[src/rtl/btb_update_ctrl.sv]
// btb_update_ctrl
//   Write-port sequencer for the branch target buffer. Two branch-resolution
//   requesters offer resolved-taken updates; one is granted per cycle by a
//   1-bit round-robin pointer. Accepted updates are queued in a small FIFO
//   and drained onto the BTB's single write port at one update per cycle.
//
// Ports
//   clk, reset              clock; synchronous active-high reset
//   reqN_valid/src/dst      update offered by requester N (N = 0, 1)
//   reqN_ready              requester N transferred this cycle (combinational)
//   flush                   drop every buffered update at the next edge
//   wr_block                hold off BTB writes this cycle (entries retained)
//   btb_we/jmpsrc/jmpdst    registered BTB write port
//   count                   registered FIFO occupancy
module btb_update_ctrl #(
  parameter int ADDR_LEN = 32,
  parameter int DEPTH    = 4,
  parameter int CNT_W    = 3
) (
  input  logic                clk,
  input  logic                reset,
  input  logic                req0_valid,
  input  logic [ADDR_LEN-1:0] req0_src,
  input  logic [ADDR_LEN-1:0] req0_dst,
  output logic                req0_ready,
  input  logic                req1_valid,
  input  logic [ADDR_LEN-1:0] req1_src,
  input  logic [ADDR_LEN-1:0] req1_dst,
  output logic                req1_ready,
  input  logic                flush,
  input  logic                wr_block,
  output logic                btb_we,
  output logic [ADDR_LEN-1:0] btb_jmpsrc,
  output logic [ADDR_LEN-1:0] btb_jmpdst,
  output logic [CNT_W-1:0]    count
);

  localparam int PTR_W = (DEPTH > 1) ? $clog2(DEPTH) : 1;

  // FIFO storage (no reset: occupancy decides which entries are meaningful)
  logic [ADDR_LEN-1:0] src_mem_q [DEPTH];
  logic [ADDR_LEN-1:0] dst_mem_q [DEPTH];

  logic [PTR_W-1:0]    head_q, head_d;
  logic [PTR_W-1:0]    tail_q, tail_d;
  logic [CNT_W-1:0]    count_q, count_d;
  logic                prio_q, prio_d;
  logic                we_q, we_d;
  logic [ADDR_LEN-1:0] jmpsrc_q, jmpsrc_d;
  logic [ADDR_LEN-1:0] jmpdst_q, jmpdst_d;

  logic                any_valid;
  logic                gnt_idx;
  logic [ADDR_LEN-1:0] gnt_src;
  logic [ADDR_LEN-1:0] gnt_dst;
  logic [PTR_W-1:0]    tail_last;
  logic [PTR_W-1:0]    wr_idx;
  logic                empty;
  logic                full;
  logic                pop;
  logic                coalesce;
  logic                accept;
  logic                push;

  // Arbitration: contention resolved by prio; a lone requester always wins.
  assign any_valid = req0_valid | req1_valid;
  assign gnt_idx   = (req0_valid & req1_valid) ? prio_q : req1_valid;
  assign gnt_src   = gnt_idx ? req1_src : req0_src;
  assign gnt_dst   = gnt_idx ? req1_dst : req0_dst;

  assign tail_last = tail_q - PTR_W'(1);
  assign empty     = (count_q == '0);
  assign full      = (count_q == CNT_W'(DEPTH));
  assign pop       = ~empty & ~wr_block & ~flush;

  // Same branch PC as the newest queued entry: refresh its target in place.
  // Not allowed when that entry is the one leaving the FIFO this cycle.
  assign coalesce  = any_valid & ~empty & (src_mem_q[tail_last] == gnt_src) &
                     ~(pop & (count_q == CNT_W'(1)));

  // A full FIFO still accepts an update that only rewrites the tail.
  assign accept    = any_valid & ~flush & ~reset & (~full | coalesce);
  assign push      = accept & ~coalesce;
  assign wr_idx    = coalesce ? tail_last : tail_q;

  assign req0_ready = accept & ~gnt_idx;
  assign req1_ready = accept & gnt_idx;

  always_comb begin
    head_d   = head_q;
    tail_d   = tail_q;
    count_d  = count_q;
    prio_d   = prio_q;
    we_d     = 1'b0;
    jmpsrc_d = jmpsrc_q;
    jmpdst_d = jmpdst_q;
    if (flush) begin
      head_d  = '0;
      tail_d  = '0;
      count_d = '0;
    end else begin
      if (pop) begin
        we_d     = 1'b1;
        jmpsrc_d = src_mem_q[head_q];
        jmpdst_d = dst_mem_q[head_q];
        head_d   = head_q + PTR_W'(1);
      end
      if (push) begin
        tail_d = tail_q + PTR_W'(1);
      end
      count_d = count_q + CNT_W'(push) - CNT_W'(pop);
      if (accept) begin
        prio_d = ~gnt_idx;
      end
    end
  end

  always_ff @(posedge clk) begin
    if (reset) begin
      head_q   <= '0;
      tail_q   <= '0;
      count_q  <= '0;
      prio_q   <= 1'b0;
      we_q     <= 1'b0;
      jmpsrc_q <= '0;
      jmpdst_q <= '0;
    end else begin
      head_q   <= head_d;
      tail_q   <= tail_d;
      count_q  <= count_d;
      prio_q   <= prio_d;
      we_q     <= we_d;
      jmpsrc_q <= jmpsrc_d;
      jmpdst_q <= jmpdst_d;
    end
  end

  // Single write port serves both fresh enqueues and tail coalescing.
  always_ff @(posedge clk) begin
    if (accept) begin
      src_mem_q[wr_idx] <= gnt_src;
      dst_mem_q[wr_idx] <= gnt_dst;
    end
  end

  assign btb_we     = we_q;
  assign btb_jmpsrc = jmpsrc_q;
  assign btb_jmpdst = jmpdst_q;
  assign count      = count_q;

endmodule

[config.mk]
export PLATFORM = asap7
export DESIGN_NAME = btb_update_ctrl
export DESIGN_NICKNAME = d
export VERILOG_FILES = /design/src/rtl/btb_update_ctrl.sv
export SDC_FILE = /design/constraint.sdc
export NUM_CORES = 1
export LEC_CHECK = 0
export ABC_AREA = 1
export ABC_CLOCK_PERIOD_IN_PS = 1060
export BUFFER_PORTS_ARGS = -buffer_cell BUFx2_ASAP7_75t_R
export CORE_UTILIZATION = 60
export CORNER = BC
export CTS_BUF_LIST = BUFx4_ASAP7_75t_R BUFx8_ASAP7_75t_R
export CTS_CLUSTER_DIAMETER = 5
export CTS_CLUSTER_SIZE = 24
export DETAILED_ROUTE_END_ITERATION = 8
export PLACE_DENSITY = 0.84
export SYNTH_ARGS = -nofsm -noshare
export SYNTH_HDL_FRONTEND = slang
export SYNTH_SLANG_ARGS = --single-unit
[constraint.sdc]
# times in ps, capacitances in fF
create_clock -name clk -period 1060 [get_ports clk]
set_input_delay 212 -clock clk [delete_from_list [all_inputs] [get_ports clk]]
set_output_delay 212 -clock clk [all_outputs]
set_load 3 [all_outputs]
==> results_dict.tcl <==
set metrics [dict create \
    cellPowerDensity_nw_per_um2 4520 \
    cp_max_fo 26 \
    grt_max_degree 84 \
    place_inst 2889 \
    ant_nets 0 \
    fmax_ghz 1.10 \
    cts-resized-gates 0 \
    dpl_worst_slack_ps 130 \
    clk_pin_slew_ps 13 \
    first_global_vias 20900 \
    finalHoldViolations 0 \
    grt_setup_unrepaired "no" \
    p_leak_uw 0.212 \
    ys_seq_elements 329 \
    drt-m2-wl_um 2480 \
    slowest_stage "INVx1" \
    vdd_ir_drop_max_mv 2.13 \
    cp-end-kind "output port" \
    slew_violations 0 \
    synth_ff_type "DFFHQNx1" \
    die_h_um 24.6 \
    cts_root_buffer "BUFx8" \
    setup_ws_ps 148 \
    vias 22600 \
    htree_num_levels 2 \
    cts_num_sinks 329 \
    critPathBufInv 4 \
    area_delta_synth_final_pct 6.47 \
    drt-total-wl_um 7390 \
    max_cap_viol_count 0 \
    synth_top_area_cell "DFFHQNx1" \
    min_period_ps 912 \
    overflow 0 \
    synth_area_um2 307 \
    wire_per_inst_um 2.49 \
    fin_crit_sh_pct 86.0 \
    stdcell_count 2970 \
    cts_buffer_depth 3 \
    tns_ps 0 \
    dpl.hpwl_um 4670 \
    num_antenna_cells 0 \
    synth_top_area_share_pct 31.3 \
    synth_nets 2823 \
    numPortBuffers 203 \
    cpMostUsedCell "NAND2x1" \
    wl_m4_um 996 \
    ys_types 32 \
    dr_wl_m3_um 3650 \
    finalClockSkew_ps 5.40 \
    place_congestion 0.626 \
    worst_setup_path_start_kind "input pin" \
    drc 0 \
    ys_async_sr_fraction_pct 0 \
    die_w_um 24.6 \
    crit_required_ps 848 \
    drt-initial-drc-count 392 \
    postCtsSetupBuffers 0 \
    via_per_inst 7.60 \
    finalSetupViolCount 0 \
    drive_gt1_share_pct 18.0 \
    grt_pass1_wl_um 11200 \
    maxSlewHeadroom_pct 14.3 \
    core_area_um2 506 \
    cts_tree "done" \
    path_cells "BUFx2 -> NAND2x2 -> NAND2x2 -> INVx1 -> OAI21x1 -> XNOR2x2 -> NAND2x1 -> NOR2x1 -> NAND2x1 -> NOR2x1 -> NAND3x2 -> AOI21x1 -> NAND2x1 -> INVx1 -> BUFx2" \
    fill_cells 2663 \
    synthCells 2688 \
    whs_ps 42.0 \
    clk_latency_ps 67 \
    drt-pass1-iter-count 4 \
    hold_buffers 0 \
    die-area_um2 605 \
    fin_util_pct 64.5 \
    start_util_pct 60.6 \
    ys_top_cells_by_area "DFFHQNx1 (31%), NAND2x1 (21%), AO21x1 (12%)" \
    cts_made_buffers 45 \
    syn_avg_cell_area_um2 0.114 \
    io_pins 204 \
    grt_use_total_pct 14.4 \
    rows 83 \
    cp.arrival_ps 700 \
    outcome "completed" \
    cpPeakStageDelay_ps 103 \
    yosysSeqAreaShare_pct 31.3 \
    yosysWarnings 1 \
    crit_family "simple AND/OR/NAND/NOR gates" \
    hp-class "reg -> reg" \
    fin_nets 2905 \
    critPathKind "in -> out" \
    worst_pin_slew_ps 274 \
]
## stage by stage
step,area (µm²),power [µW]
2_1_floorplan,307,986
3_3_place_gp,313,1030
3_5_place_dp,313,1030
4_1_cts,326,1470
5_1_grt,326,1510
6_report,326,1480
## worst paths after layout
path         cells past startpoint       startpoint         endpoint  slack (ps)
min                              2  dst_mem_q[1][7]  dst_mem_q[1][7]          42
max                             15       req0_valid       req1_ready         148
max reg2reg                     15           prio_q  src_mem_q[3][9]         285
min reg2reg                      2  dst_mem_q[1][7]  dst_mem_q[1][7]          42
## state kept, by name, indices dropped and copies added (netlist names)
register,count
btb_jmpdst,32
head_q,2
btb_jmpsrc,32
prio_q,1
src_mem_q,128
count,3
dst_mem_q,128
tail_q,2
btb_we,1
## layout by cell type, fill, tap and decap left out, types with 30 or more instances in the layout
| master | count |
|---|---|
| OA21x2 | 81 |
| AND3x1 | 35 |
| NAND3x1 | 113 |
| OAI21x1 | 62 |
| AO221x1 | 30 |
| NAND2x1 | 729 |
| DFFHQNx1 | 326 |
| BUFx8 | 48 |
| INVx1 | 305 |
| NOR2x1 | 195 |
| AO21x1 | 432 |
| AND2x2 | 72 |
| BUFx2 | 203 |
## area by class of cell
cell class	instances	area [µm²]	share of cell area (%)
tap	166	4.84	1.48
sequential	329	96.0	29.4
inverter	310	13.6	4.18
timing repair buffer	222	16.6	5.08
multi-input combinational	1862	182	55.9
clock buffer	51	8.70	2.67
clock inverter	30	4.21	1.29
## synthesized netlist by cell type, drive strengths merged, types with 26 or more instances
cell	count
AND3	35
AO21	432
NAND3	114
DFFHQN	329
INV	310
AO221	30
AOI21	26
OAI21	62
AND2	72
NAND2	736
OA21	81
BUF	187
NOR2	200
## per-layer routing
metal | share of wire [%] | GRT usage, % | vias up
M1 | - | - | 8672
M2 | 34 | 32.5 | 12000
M3 | 49 | 30.4 | 1674
M4 | 13 | 3.63 | 245
M5 | 3.5 | 3.34 | 2
M6 | 0.027 | 0 | 0
M7 | 0 | 0 | -
## power by group
part | internal [µW] | switching [µW]
combinational | 174 | 201
sequential | 594 | 55.5
clock | 231 | 219
## worst reg2reg max path: cells and delay by family, from the launching register on
family                 cells  stage delay, ps
AO/OA/AOI/OAI              2              60
flip-flops                 1              46
XOR/XNOR                   1              34
buffers and inverters      2             186
AND/OR/NAND/NOR           10             446
## cell families (layout without fill, tap and decap cells)
family                     Yosys count  in the layout  synth area share [%]
AOI/OAI and AO/OA                  655            655                  20.9
xor gates and xnor gates            24             24                  1.26
adders and majority gates            1              1                0.0666
buffers and inverters              497            613                  9.25
DFF                                329            329                  31.3
and+or+nand+nor                   1182           1182                  37.2
No activity file was read; power rests on OpenSTA's default activity.
